## config.mk

```make
export PLATFORM = asap7
export DESIGN_NAME = stim_handshake_gen
export DESIGN_NICKNAME = d
export VERILOG_FILES = /design/src/rtl/stim_handshake_gen.sv
export SDC_FILE = /design/constraint.sdc
export NUM_CORES = 1
export LEC_CHECK = 0
export ABC_AREA = 1
export BUFFER_PORTS_ARGS = -buffer_cell BUFx2_ASAP7_75t_R
export CAP_MARGIN = 10
export CORE_MARGIN = 1
export CORE_UTILIZATION = 64
export CORNER = TC
export DETAILED_ROUTE_END_ITERATION = 10
export HOLD_SLACK_MARGIN = 6.0
export MAX_ROUTING_LAYER = M5
export PLACE_DENSITY_LB_ADDON = 0.05
export SLEW_MARGIN = 20
export SYNTH_ARGS = -nofsm -noshare
export SYNTH_HDL_FRONTEND = slang
export SYNTH_SLANG_ARGS = --single-unit
```

## constraint.sdc

```tcl
# times in ps, capacitances in fF
create_clock -name clk -period 600 [get_ports clk]
set_input_delay 60 -clock clk [delete_from_list [all_inputs] [get_ports clk]]
set_output_delay 60 -clock clk [all_outputs]
set_load 3 [all_outputs]
```

## src/rtl/stim_handshake_gen.sv

```systemverilog
// stim_handshake_gen: burst traffic source over validdata/acknowledge
// with run-time pattern select, inter-word gap, ack timeout and retry.
module stim_handshake_gen #(
    parameter int WIDTH = 8,
    parameter int NUM_WORDS = 4,
    parameter int GAP_CYCLES = 1,
    parameter int TIMEOUT = 8,
    parameter int MAX_RETRY = 2,
    parameter logic [WIDTH-1:0] LFSR_POLY = 8'hB8
) (
    input  logic                           clk,
    input  logic                           rst,
    input  logic                           start,
    input  logic [1:0]                     mode,
    input  logic [WIDTH-1:0]               seed,
    input  logic                           acknowledge,
    output logic                           validdata,
    output logic [WIDTH-1:0]               data,
    output logic                           busy,
    output logic                           done,
    output logic                           error,
    output logic [$clog2(NUM_WORDS+1)-1:0] sent_count
);

    localparam int CW = $clog2(NUM_WORDS + 1);
    localparam int TW = $clog2(TIMEOUT + 1);
    localparam int RW = (MAX_RETRY > 0) ? $clog2(MAX_RETRY + 1) : 1;
    localparam int GW = (GAP_CYCLES > 0) ? $clog2(GAP_CYCLES + 1) : 1;
    localparam logic [CW-1:0] LAST  = CW'(NUM_WORDS - 1);
    localparam logic [TW-1:0] TLAST = TW'(TIMEOUT - 1);
    localparam logic [RW-1:0] RMAX  = RW'(MAX_RETRY);
    localparam logic [GW-1:0] GLAST = GW'((GAP_CYCLES > 0) ? GAP_CYCLES - 1 : 0);
    localparam logic [WIDTH-1:0] ONE = {{(WIDTH-1){1'b0}}, 1'b1};

    typedef enum logic [2:0] {
        S_IDLE, S_SEND, S_GAP, S_RETRY, S_DONE, S_ERROR
    } state_t;

    state_t           state, state_n;
    logic [WIDTH-1:0] data_n, seed_q, seed_n;
    logic [WIDTH-1:0] next_word, first_word;
    logic [1:0]       mode_q, mode_n;
    logic [CW-1:0]    cnt_n;
    logic [TW-1:0]    tmo_q, tmo_n;
    logic [RW-1:0]    rty_q, rty_n;
    logic [GW-1:0]    gap_q, gap_n;

    always_comb begin
        first_word = seed;
        if (mode == 2'd3)
            first_word = ONE;
        else if (mode == 2'd2 && seed == '0)
            first_word = ONE;
    end

    always_comb begin
        next_word = data;
        unique case (mode_q)
            2'd0: next_word = data + ONE;
            2'd1: next_word = seed_q;
            2'd2: next_word = data[0] ? ((data >> 1) ^ LFSR_POLY) : (data >> 1);
            default: next_word = {data[WIDTH-2:0], data[WIDTH-1]};
        endcase
    end

    always_comb begin
        state_n = state;
        data_n  = data;
        cnt_n   = sent_count;
        tmo_n   = tmo_q;
        rty_n   = rty_q;
        gap_n   = gap_q;
        mode_n  = mode_q;
        seed_n  = seed_q;
        unique case (state)
            S_IDLE, S_ERROR: begin
                if (start) begin
                    state_n = S_SEND;
                    mode_n  = mode;
                    seed_n  = first_word;
                    data_n  = first_word;
                    cnt_n   = '0;
                    tmo_n   = '0;
                    rty_n   = '0;
                    gap_n   = '0;
                end
            end
            S_SEND: begin
                // an ack on the timeout edge still counts as a transfer
                if (acknowledge) begin
                    cnt_n = sent_count + 1'b1;
                    tmo_n = '0;
                    rty_n = '0;
                    if (sent_count == LAST) begin
                        state_n = S_DONE;
                    end else begin
                        data_n  = next_word;
                        gap_n   = '0;
                        state_n = (GAP_CYCLES == 0) ? S_SEND : S_GAP;
                    end
                end else if (tmo_q == TLAST) begin
                    tmo_n   = '0;
                    state_n = (rty_q == RMAX) ? S_ERROR : S_RETRY;
                end else begin
                    tmo_n = tmo_q + 1'b1;
                end
            end
            S_GAP: begin
                if (gap_q == GLAST)
                    state_n = S_SEND;
                else
                    gap_n = gap_q + 1'b1;
            end
            S_RETRY: begin
                rty_n   = rty_q + 1'b1;
                state_n = S_SEND;
            end
            S_DONE:  state_n = S_IDLE;
            default: state_n = S_IDLE;
        endcase
    end

    always_ff @(posedge clk or negedge rst) begin
        if (!rst) begin
            state      <= S_IDLE;
            data       <= '0;
            seed_q     <= '0;
            mode_q     <= '0;
            sent_count <= '0;
            tmo_q      <= '0;
            rty_q      <= '0;
            gap_q      <= '0;
            validdata  <= 1'b0;
            busy       <= 1'b0;
            done       <= 1'b0;
            error      <= 1'b0;
        end else begin
            state      <= state_n;
            data       <= data_n;
            seed_q     <= seed_n;
            mode_q     <= mode_n;
            sent_count <= cnt_n;
            tmo_q      <= tmo_n;
            rty_q      <= rty_n;
            gap_q      <= gap_n;
            validdata  <= (state_n == S_SEND);
            busy       <= (state_n != S_IDLE) && (state_n != S_ERROR);
            done       <= (state_n == S_DONE);
            error      <= (state_n == S_ERROR);
        end
    end

endmodule

```

==> qor.yml, run 1 <==
run_status:
  status: "finished, final reports clean"
setup_path:
  critPathMaxFanout: 18
  path_delay_family: "simple AND/OR/NAND/NOR gates"
  cp-end-kind: "register"
  path_depth: 6
  worstSetupPathType: "register to register"
  slowest_delay_ps: 91
  cp_cell_sequence: "NOR2x2, NAND2x2, NOR2x1, INVx1, NAND2x2, OAI21x1"
  cp.required_ps: 631
  crit_buf_inv: 1
  startpoint_type: "register"
  crit_slowest_cell: "DFFASRHQNx1"
  worstPathArrival_ps: 410
  reg2reg_depth: 6
  cp_common_cell: "NAND2x2"
timing:
  finalSetupTns_ps: 0
  relSlewSlack: 0.537
  hold_slack_ps: 26.9
  timing.final.crit_period_ps: 379
  drv_slew: 0
  setup_viol: 0
  fin_skew_ps: 5.90
  hold_viol: 0
  layout_setup_ws_ps: 221
  rsz0062_at_grt: "no"
  post-route-period-util: 0.632
  worst_slew_pin_slew_ps: 148
  max_freq_mhz: 2640
cts:
  clockRootBuffer: "BUFx2"
  numCtsBuffers: 5
  worstSkewPairLatency_ps: 52
  cts_sinks: 34
  clockBufferDepth: 2
  holdBufCountCts: 0
  postCtsSetupBuffers: 0
  cts_tree: "built"
  cts.clk_slew.worst_paths_ps: 31
  cts.repair.resized: 0
  cts-htree-levels: 2
min_path:
  min_path_type: "input port to asynchronous set/reset pin"
logic_synthesis:
  synth_area_leaders: "DFFASRHQNx1 (37%), OAI21x1 (9.8%), NOR2x1 (7.6%)"
  yosysSeqAreaShare: 0.373
  syn_area_um2: 34.6
  yosysWarnings: 1
  avgSynthCellArea_um2: 0.130
  yosysUniqueCellTypes: 27
  synthCells: 266
  synth_top_area_share: 0.373
  synth_seq_cells: 34
  synth_top_cell_by_area: "DFFASRHQNx1"
finish:
  final_common_cell: "INVx1"
  antenna-diode-count: 0
  regArea_um2: 12.9
  drive_above_1_share: 0.182
  layout_common_cells: "INVx1 (43), BUFx2 (35), DFFASRHQNx1 (34), TIEHIx1 (34), NOR2x1 (30)"
  fin_nets: 337
  syn2layout_area_growth_pct: 13.6
  nFillCells: 273
  multi_input_area_um2: 18.7
  final_area_um2: 39.2
routing:
  wl_m3_um: 290
  drt-initial-drc-count: 41
  drt-m2-wl_um: 217
  num_vias: 2332
  drt-vias-per-instance: 6.20
  detail-route-antenna-nets: 0
  routed_wl_um: 594
  post_drt_wl_per_cell_um: 1.58
  first_pass_iters: 3
  dr_wl_m4_um: 78
  drc_errors: 0
place:
  port_buffers: 28
  post-place-ws_ps: 224
  dpl_cell_area_um2: 38.7
  gp_congestion: 0.573
  dp_hpwl_um: 481
floorplan:
  boundaryPins: 29
  die_width_um: 9.35
  coreArea_um2: 51.2
  dieArea_um2: 87.4
  rows: 26
  die_y_um: 9.35
  initial_core_util: 0.675
power_and_ir_drop:
  vdd.ir_drop.worst_v: 0.00252
  power_density_nw_per_um2: 11700
  power_leakage_uw: 0.0239
grt:
  overflow: 0
  grt.total_usage: 0.117
  grt_max_degree: 35
  grt_first_pass_wirelength_mm: 1.00
  grt_pass1_vias: 2187
job:
  maxCapViolations: 0
## metal layers
metal / part of all wire / track usage
M7: 0 / -
M4: 0.13 / 0.0291
M6: 0 / -
M2: 0.37 / 0.216
M5: 0.015 / 0.0162
M3: 0.49 / 0.175
## cell usage after synthesis, drive strengths merged
master and number:
DFFASRHQN 34, OA21 2, TIEHI 1, NAND3 8, NOR3 1, AND2 6
OR3 1, AND3 13, NAND2 24, INV 45, AO32 2, NOR2 32
AOI22 6, AOI211 1, AO21 24, AO22 1, OAI21 29, OR4 1
BUF 11, AOI21 15, XOR2 9
## sequential cells by signal, summed over array words and instances (netlist names), 2 cells and up
signal / flops
data: 8
mode_q: 2
rty_q: 2
seed_q: 8
sent_count: 3
state: 3
tmo_q: 4
## final timing paths
| check | start | endpoint | slack (ps) |
|---|---|---|---|
| min | rst | rty_q[0]$_DFFE_PN0P_ | 27 |
| max | state[0]$_DFF_PN0_ | data[5]$_DFFE_PN0P_ | 221 |
| min reg2reg | sent_count[1]$_DFFE_PN0P_ | sent_count[1]$_DFFE_PN0P_ | 56 |
| max in group asynchronous | rst | data[3]$_DFFE_PN0P_ | 536 |
| min in group clk | mode[0] | mode_q[0]$_DFFE_PN0P_ | 27 |
| max reg2reg | state[0]$_DFF_PN0_ | data[5]$_DFFE_PN0P_ | 221 |
## cells by family after synthesis
kind of cell           count (synthesis)  share of synthesized area
XOR/XNOR                               9                     0.0418
other                                  1                    0.00127
AO/OA/AOI/OAI                         80                      0.256
AND/OR/NAND/NOR                       86                      0.244
buffers and inverters                 56                     0.0840
flip-flops                            34                      0.373
## where the power goes
part	leakage (uW)	internal, uW	switching (uW)
clock network	0.000554	12.4	21.8
registers	0.00555	102	29.8
logic	0.0178	110	183
total	0.0239	225	234
## stage by stage
stage                     std cells  power, uW  utilization
after floorplan                 299        393            -
after global placement          368        423        0.756
after detailed placement        368        427        0.756
after CTS                       376        460        0.767
after global routing            376        479        0.767
final                           376        459        0.767
## layout make-up
| cell class | instances | share of cell area |
|---|---|---|
| Sequential cell | 34 | 0.328 |
| Tap cell | 52 | 0.0386 |
| Clock buffer | 7 | 0.0130 |
| Inverter | 45 | 0.0513 |
| Tie cell | 34 | 0.0379 |
| Multi-Input combinational cell | 175 | 0.477 |
| Clock inverter | 1 | 0.00186 |
| Timing Repair Buffer | 28 | 0.0520 |
Power figures use the tool's default switching activity.
==> run 2: changes to the inputs <==
--- a/config.mk
+++ b/config.mk
@@ -9,7 +9,7 @@
 export BUFFER_PORTS_ARGS = -buffer_cell BUFx2_ASAP7_75t_R
 export CAP_MARGIN = 10
 export CORE_MARGIN = 1
-export CORE_UTILIZATION = 64
+export CORE_UTILIZATION = 53
 export CORNER = TC
 export DETAILED_ROUTE_END_ITERATION = 10
 export HOLD_SLACK_MARGIN = 6.0
==> constraint.sdc (replaced) <==
# times in ps, capacitances in fF
create_clock -name clk -period 330 [get_ports clk]
set_input_delay 33 -clock clk [delete_from_list [all_inputs] [get_ports clk]]
set_output_delay 33 -clock clk [all_outputs]
set_load 3 [all_outputs]
==> run 2 against run 1 <==
  * Routed wire length grew 4.0%
  * Non-clock buffer count increased by 10
  * Utilization shrank 12 points
  * Total power rose by 90%
  * First-iteration DRC count increased by 100%
  * Worst hold slack worse by 16 ps
  * Largest cell class unchanged
  * Combinational power increased by 90%
  * Via count grew 4.7%
  * Largest power group unchanged
==> qor.yml, run 2 (same netlist as run 1, synthesis figures left out) <==
cts:
  cts-htree-levels: 2  # unchanged
  postCtsSetupBuffers: 0  # unchanged
  holdBufCountCts: 2  # was 0
  cts.repair.resized: 0  # unchanged
  cts.clk_slew.worst_paths_ps: 35  # was 31 ps
  cts_sinks: 34  # unchanged
  numCtsBuffers: 5  # unchanged
  worstSkewPairLatency_ps: 52  # about the same
  cts_tree: "built"  # unchanged
  clockBufferDepth: 2  # unchanged
  clockRootBuffer: "BUFx2"  # unchanged
grt:
  grt_first_pass_wirelength_mm: 1.05  # was 1.00 mm
  grt.total_usage: 0.105  # was 0.117
  grt_pass1_vias: 2226  # was 2187
  overflow: 0  # unchanged
  grt_max_degree: 35  # unchanged
timing:
  rsz0062_at_grt: "no"  # unchanged
  timing.final.crit_period_ps: 297  # was 379 ps
  fin_skew_ps: 4.73  # was 5.90 ps
  max_freq_mhz: 3370  # was 2640 MHz
  relSlewSlack: 0.532  # was 0.537
  layout_setup_ws_ps: 33.4  # was 221 ps
  finalSetupTns_ps: 0  # unchanged
  hold_viol: 0  # unchanged
  worst_slew_pin_slew_ps: 150  # was 148 ps
  hold_slack_ps: 10.8  # was 26.9 ps
  post-route-period-util: 0.899  # was 0.632
  drv_slew: 0  # unchanged
  setup_viol: 0  # unchanged
power_and_ir_drop:
  clockPowerShare: 0.095  # was 0.074
  p_seq_frac: 0.267  # was 0.288
  intPower_uw: 440  # was 225 uW
  power.switching_uw: 434  # was 234 uW
  power_density_nw_per_um2: 21600  # was 11700 nW/um2
  vdd.ir_drop.worst_v: 0.00491  # was 0.00252 V
  p_comb_frac: 0.639  # was 0.638
  power_leakage_uw: 0.0254  # was 0.0239 uW
  netSwitchingFraction: 0.496  # was 0.510
finish:
  multi_input_area_um2: 18.7  # unchanged
  top_regs: "data (8), seed_q (8), tmo_q (4)"  # unchanged
  fin_util: 0.643  # was 0.767
  final_area_um2: 40.5  # was 39.2 um2
  final_common_cell: "INVx1"  # unchanged
  nFillCells: 391  # was 273
  drive_above_1_share: 0.207  # was 0.182
  layout_common_cells: "INVx1 (43), BUFx2 (36), DFFASRHQNx1 (34), TIEHIx1 (34), NOR2x1 (30)"  # was INVx1 (43), BUFx2 (35), DFFASRHQNx1 (34), TIEHIx1 (34), NOR2x1 (30)
  antenna-diode-count: 0  # unchanged
  syn2layout_area_growth_pct: 17.2  # was 13.6%
  regArea_um2: 12.9  # unchanged
  fin_nets: 347  # was 337
min_path:
  min_path_type: "input port to register"  # was input port to asynchronous set/reset pin
  holdPathEnd: "seed_q[7]$_DFFE_PN0P_"
  min_path_cells: 3
  hp-start: "seed[7]"
routing:
  drt-vias-per-instance: 6.23  # was 6.20
  detail-route-antenna-nets: 0  # unchanged
  post_drt_wl_per_cell_um: 1.58  # about the same
  first_pass_iters: 2  # was 3
  num_vias: 2442  # was 2332
  drt-initial-drc-count: 83  # was 41
  drt-m2-wl_um: 264  # was 217 um
  routed_wl_um: 618  # was 594 um
  drc_errors: 0  # unchanged
  dr_wl_m4_um: 60  # was 78 um
  wl_m3_um: 277  # was 290 um
floorplan:
  rows: 29  # was 26
  coreArea_um2: 63.0  # was 51.2 um2
  boundaryPins: 29  # unchanged
  dieArea_um2: 101  # was 87.4 um2
  die_y_um: 10.1  # was 9.35 um
  die_width_um: 10.1  # was 9.35 um
  initial_core_util: 0.548  # was 0.675
setup_path:
  startpoint_type: "register"  # unchanged
  crit_buf_inv: 1  # unchanged
  worstPathArrival_ps: 329  # was 410 ps
  cp_cell_sequence: "INVx3, NOR2x2, NAND2x2, NOR2x2, AOI21x1, NAND2x2, OAI21x1"  # was NOR2x2, NAND2x2, NOR2x1, INVx1, NAND2x2, OAI21x1
  r2r-start: "state[1]$_DFF_PN0_"  # was state[0]$_DFF_PN0_
  rr_endpoint: "data[1]$_DFFE_PN0P_"  # was data[5]$_DFFE_PN0P_
  critPathMaxFanout: 7  # was 18
  path_delay_family: "simple AND/OR/NAND/NOR gates"  # unchanged
  cp-end-kind: "register"  # unchanged
  worstSetupPathType: "register to register"  # unchanged
  reg2reg_depth: 7  # was 6
  cp.required_ps: 363  # was 631 ps
  crit_slowest_cell: "DFFASRHQNx1"  # unchanged
  r2r_setup_slack_ps: 33  # was 221 ps
  slowest_delay_ps: 77  # was 91 ps
place:
  gp_congestion: 0.610  # was 0.573
  dp_hpwl_um: 493  # was 481 um
  port_buffers: 28  # unchanged
  dpl_cell_area_um2: 39.5  # was 38.7 um2
  post-place-ws_ps: 35.4  # was 224 ps
run_status:
  status: "finished, final reports clean"  # unchanged
job:
  maxCapViolations: 0  # unchanged
run 2: how the worst max path moves through the flow:
stage | from | endpoint | cells past startpoint
6_report | state[1]$_DFF_PN0_ | data[1]$_DFFE_PN0P_ | 7
5_1_grt | state[1]$_DFF_PN0_ | data[1]$_DFFE_PN0P_ | 7
4_1_cts | state[1]$_DFF_PN0_ | data[5]$_DFFE_PN0P_ | 7
3_5_place_dp | state[1]$_DFF_PN0_ | data[1]$_DFFE_PN0P_ | 7
3_3_place_gp | state[1]$_DFF_PN0_ | data[0]$_DFFE_PN0P_ | 7
2_1_floorplan | state[1]$_DFF_PN0_ | rty_q[1]$_DFFE_PN0P_ | 7
run 2: power by group through the flow:
stage	sequential, uW	clock [uW]	combinational [uW]
2_1_floorplan	219	0	495
3_3_place_gp	236	0	555
3_5_place_dp	237	0	558
4_1_cts	233	83.5	560
5_1_grt	237	86.8	588
6_report	233	82.6	558
run 2: cell type report:
cell class / instances / area share
clock inverters: 1 / 0.00216
clock buffers: 7 / 0.0184
flip-flops and latches: 34 / 0.318
inverters: 45 / 0.0497
repair buffers: 38 / 0.0709
multi-input cells: 175 / 0.462
tie cells: 34 / 0.0367
well taps: 58 / 0.0418
run 2: metal layers:
metal | vias to the layer above | global-route usage | share of wire
M3 | 136 | 0.142 | 0.45
M5 | 0 | 0.0199 | 0.024
M6 | 0 | - | 0
M4 | 16 | 0.0199 | 0.097
M7 | - | - | 0
M1 | 957 | - | -
M2 | 1333 | 0.216 | 0.43
run 2: worst min-delay path: stages:
cell    delay (ps)
BUFx2           17
AND3x1          16
AO21x1          17
run 2: stage by stage:
stage	total power, uW	cells
floorplan	714	299
global placement	791	381
detailed placement	795	381
CTS	876	391
global route	912	392
finish	874	392
==> run 3: changes to the inputs <==
==> constraint.sdc (replaced) <==
# times in ps, capacitances in fF
create_clock -name clk -period 260 [get_ports clk]
set_input_delay 26 -clock clk [delete_from_list [all_inputs] [get_ports clk]]
set_output_delay 26 -clock clk [all_outputs]
set_load 3 [all_outputs]
==> run 3 against run 2 <==
  * The flow now finishes with violations (negative setup slack)
  * Setup slack got worse by 36 ps
  * Critical path depth rose by 2
  * Global-route usage rose by 0.39 points
  * Non-clock buffer count rose by 28
  * Cell count rose by 7.1%
  * First-iteration DRC count fell by 39%
  * Count of clock-buffer cells in the layout fell by 2
  * Maximum frequency rose by 13%
  * Critical path type unchanged
  * Largest power group unchanged
==> qor.yml, run 3 (same netlist as run 1, synthesis figures left out) <==
run_status:
  status: "finished with violations"  # was finished, final reports clean
  violations: "negative setup slack"
finish:
  antenna-diode-count: 0  # unchanged
  final_area_um2: 43.1  # was 40.5 um2
  top_regs: "data (8), seed_q (8), tmo_q (4)"  # unchanged
  fin_nets: 375  # was 347
  drive_above_1_share: 0.279  # was 0.207
  final_common_cell: "BUFx2"  # was INVx1
  syn2layout_area_growth_pct: 24.9  # was 17.2%
  layout_common_cells: "BUFx2 (45), INVx1 (41), DFFASRHQNx1 (34), TIEHIx1 (34)"  # was INVx1 (43), BUFx2 (36), DFFASRHQNx1 (34), TIEHIx1 (34), NOR2x1 (30)
floorplan:
  rows: 29  # unchanged
  initial_core_util: 0.548  # unchanged
  coreArea_um2: 63.0  # unchanged
  boundaryPins: 29  # unchanged
  dieArea_um2: 101  # unchanged
  die_width_um: 10.1  # unchanged
  die_y_um: 10.1  # unchanged
cts:
  cts_tree: "built"  # unchanged
  cts-htree-levels: 2  # unchanged
  cts_sinks: 34  # unchanged
  worstSkewPairLatency_ps: 54  # was 52 ps
  numCtsBuffers: 5  # unchanged
  cts.clk_slew.worst_paths_ps: 38  # was 35 ps
  clockRootBuffer: "BUFx2"  # unchanged
  clockBufferDepth: 2  # unchanged
timing:
  max_freq_mhz: 3810  # was 3370 MHz
  rsz0062_at_grt: "yes"  # was no
  drv_slew: 0  # unchanged
  fin_skew_ps: 5.32  # was 4.73 ps
  hold_viol: 0  # unchanged
  layout_setup_ws_ps: -2.31  # was 33.4 ps
  worst_slew_pin_slew_ps: 142  # was 150 ps
  post-route-period-util: 1.01  # was 0.899
  setup_viol: 4  # was 0
  timing.final.crit_period_ps: 262  # was 297 ps
  relSlewSlack: 0.555  # was 0.532
  finalSetupTns_ps: -6.67  # was 0 ps
routing:
  drt-vias-per-instance: 5.84  # was 6.23
  routed_wl_um: 637  # was 618 um
  num_vias: 2452  # was 2442
  dr_wl_m4_um: 62  # was 60 um
  wl_m3_um: 293  # was 277 um
  drt-m2-wl_um: 266  # was 264 um
  drc_errors: 0  # unchanged
  detail-route-antenna-nets: 0  # unchanged
  first_pass_iters: 4  # was 2
  post_drt_wl_per_cell_um: 1.52  # was 1.58 um
  drt-initial-drc-count: 51  # was 83
grt:
  grt_max_degree: 35  # unchanged
  grt_pass1_vias: 2308  # was 2226
  grt_first_pass_wirelength_mm: 1.09  # was 1.05 mm
  grt.total_usage: 0.109  # was 0.105
  overflow: 0  # unchanged
power_and_ir_drop:
  power_density_nw_per_um2: 27500  # was 21600 nW/um2
  vdd.ir_drop.worst_v: 0.00687  # was 0.00491 V
  power_leakage_uw: 0.0288  # was 0.0254 uW
place:
  dpl_cell_area_um2: 41.0  # was 39.5 um2
  gp_congestion: 0.578  # was 0.610
  port_buffers: 28  # unchanged
  dp_hpwl_um: 504  # was 493 um
setup_path:
  crit_buf_inv: 3  # was 1
  worstSetupPathType: "register to register"  # unchanged
  reg2reg_depth: 9  # was 7
  critPathMaxFanout: 6  # was 7
  r2r-start: "state[1]$_DFF_PN0_"  # unchanged
  path_delay_family: "flip-flops"  # was simple AND/OR/NAND/NOR gates
  cp_cell_sequence: "INVx3, NOR2x2, NAND2x2, BUFx4f, BUFx3, AOI21x1, NAND2x1, AOI21x1, OAI21x1"  # was INVx3, NOR2x2, NAND2x2, NOR2x2, AOI21x1, NAND2x2, OAI21x1
  worstPathArrival_ps: 299  # was 329 ps
  rr_endpoint: "data[7]$_DFFE_PN0P_"  # was data[1]$_DFFE_PN0P_
  crit_slowest_cell: "DFFASRHQNx1"  # unchanged
  cp_common_cell: "AOI21x1"
  cp-end-kind: "register"  # unchanged
  startpoint_type: "register"  # unchanged
  slowest_delay_ps: 74  # was 77 ps
  r2r_setup_slack_ps: -2  # was 33 ps
  cp.required_ps: 296  # was 363 ps
job:
  maxCapViolations: 0  # unchanged
min_path:
  min_path_type: "input port to asynchronous set/reset pin"  # was input port to register
## run 3: how the worst max path moves through the flow
stage / start / to / slack [ps] / cells after the start
final: state[1]$_DFF_PN0_ / data[7]$_DFFE_PN0P_ / -2 / 9
after global routing: state[1]$_DFF_PN0_ / data[7]$_DFFE_PN0P_ / -10 / 9
after detailed placement: state[1]$_DFF_PN0_ / data[5]$_DFFE_PN0P_ / -2 / 8
after floorplan: state[1]$_DFF_PN0_ / data[0]$_DFFE_PN0P_ / -16 / 7
after global placement: state[1]$_DFF_PN0_ / data[7]$_DFFE_PN0P_ / 0.5 / 9
after CTS: state[1]$_DFF_PN0_ / error$_DFF_PN0_ / -4 / 10
## run 3: power breakdown
group | leakage (uW) | internal [uW] | switching (uW)
logic | 0.0227 | 347 | 469
registers | 0.00555 | 236 | 48.5
clock network | 0.000622 | 25.3 | 59.3
total | 0.0288 | 608 | 577
## run 3: stage by stage
| stage | worst slack (ps) | utilization | hold slack [ps] | power (uW) | cells |
|---|---|---|---|---|---|
| 5_1_grt | -10.2 | 0.685 | 10.3 | 1240 | 420 |
| 3_3_place_gp | 0.473 | 0.650 | 55.4 | 1070 | 396 |
| 3_5_place_dp | -2.37 | 0.650 | 55.4 | 1080 | 396 |
| 4_1_cts | -3.74 | 0.674 | 7.37 | 1170 | 415 |
| 2_1_floorplan | -16.2 | - | 4.84 | 909 | 299 |
| 6_report | -2.31 | 0.685 | 8.86 | 1190 | 420 |
## run 3: layout make-up
cell class | instances | area [um2]
well taps | 58 | 1.69
fillers | 368 | 19.9
inverters | 45 | 2.04
multi-input cells | 175 | 18.9
repair buffers | 66 | 5.51
clock inverters | 3 | 0.248
clock buffers | 5 | 0.365
tie cells | 34 | 1.49
flip-flops and latches | 34 | 12.9
## run 3: layer usage
metal  share of wire  vias to the layer above  GRT usage
M1                 -                     1012          -
M2              0.42                     1294      0.216
M3              0.46                      125      0.156
M4             0.097                       21     0.0211
M5             0.024                        0     0.0182
M6                 0                        0          -
M7                 0                        -          -
## run 3: what timing repair did
action,in CTS,in global routing
pin swaps,2,2
hold buffers,10,2
endpoints found under the hold margin,45,2
endpoints found under the setup margin,9,19
resized for setup,2,5
setup buffers,1,3
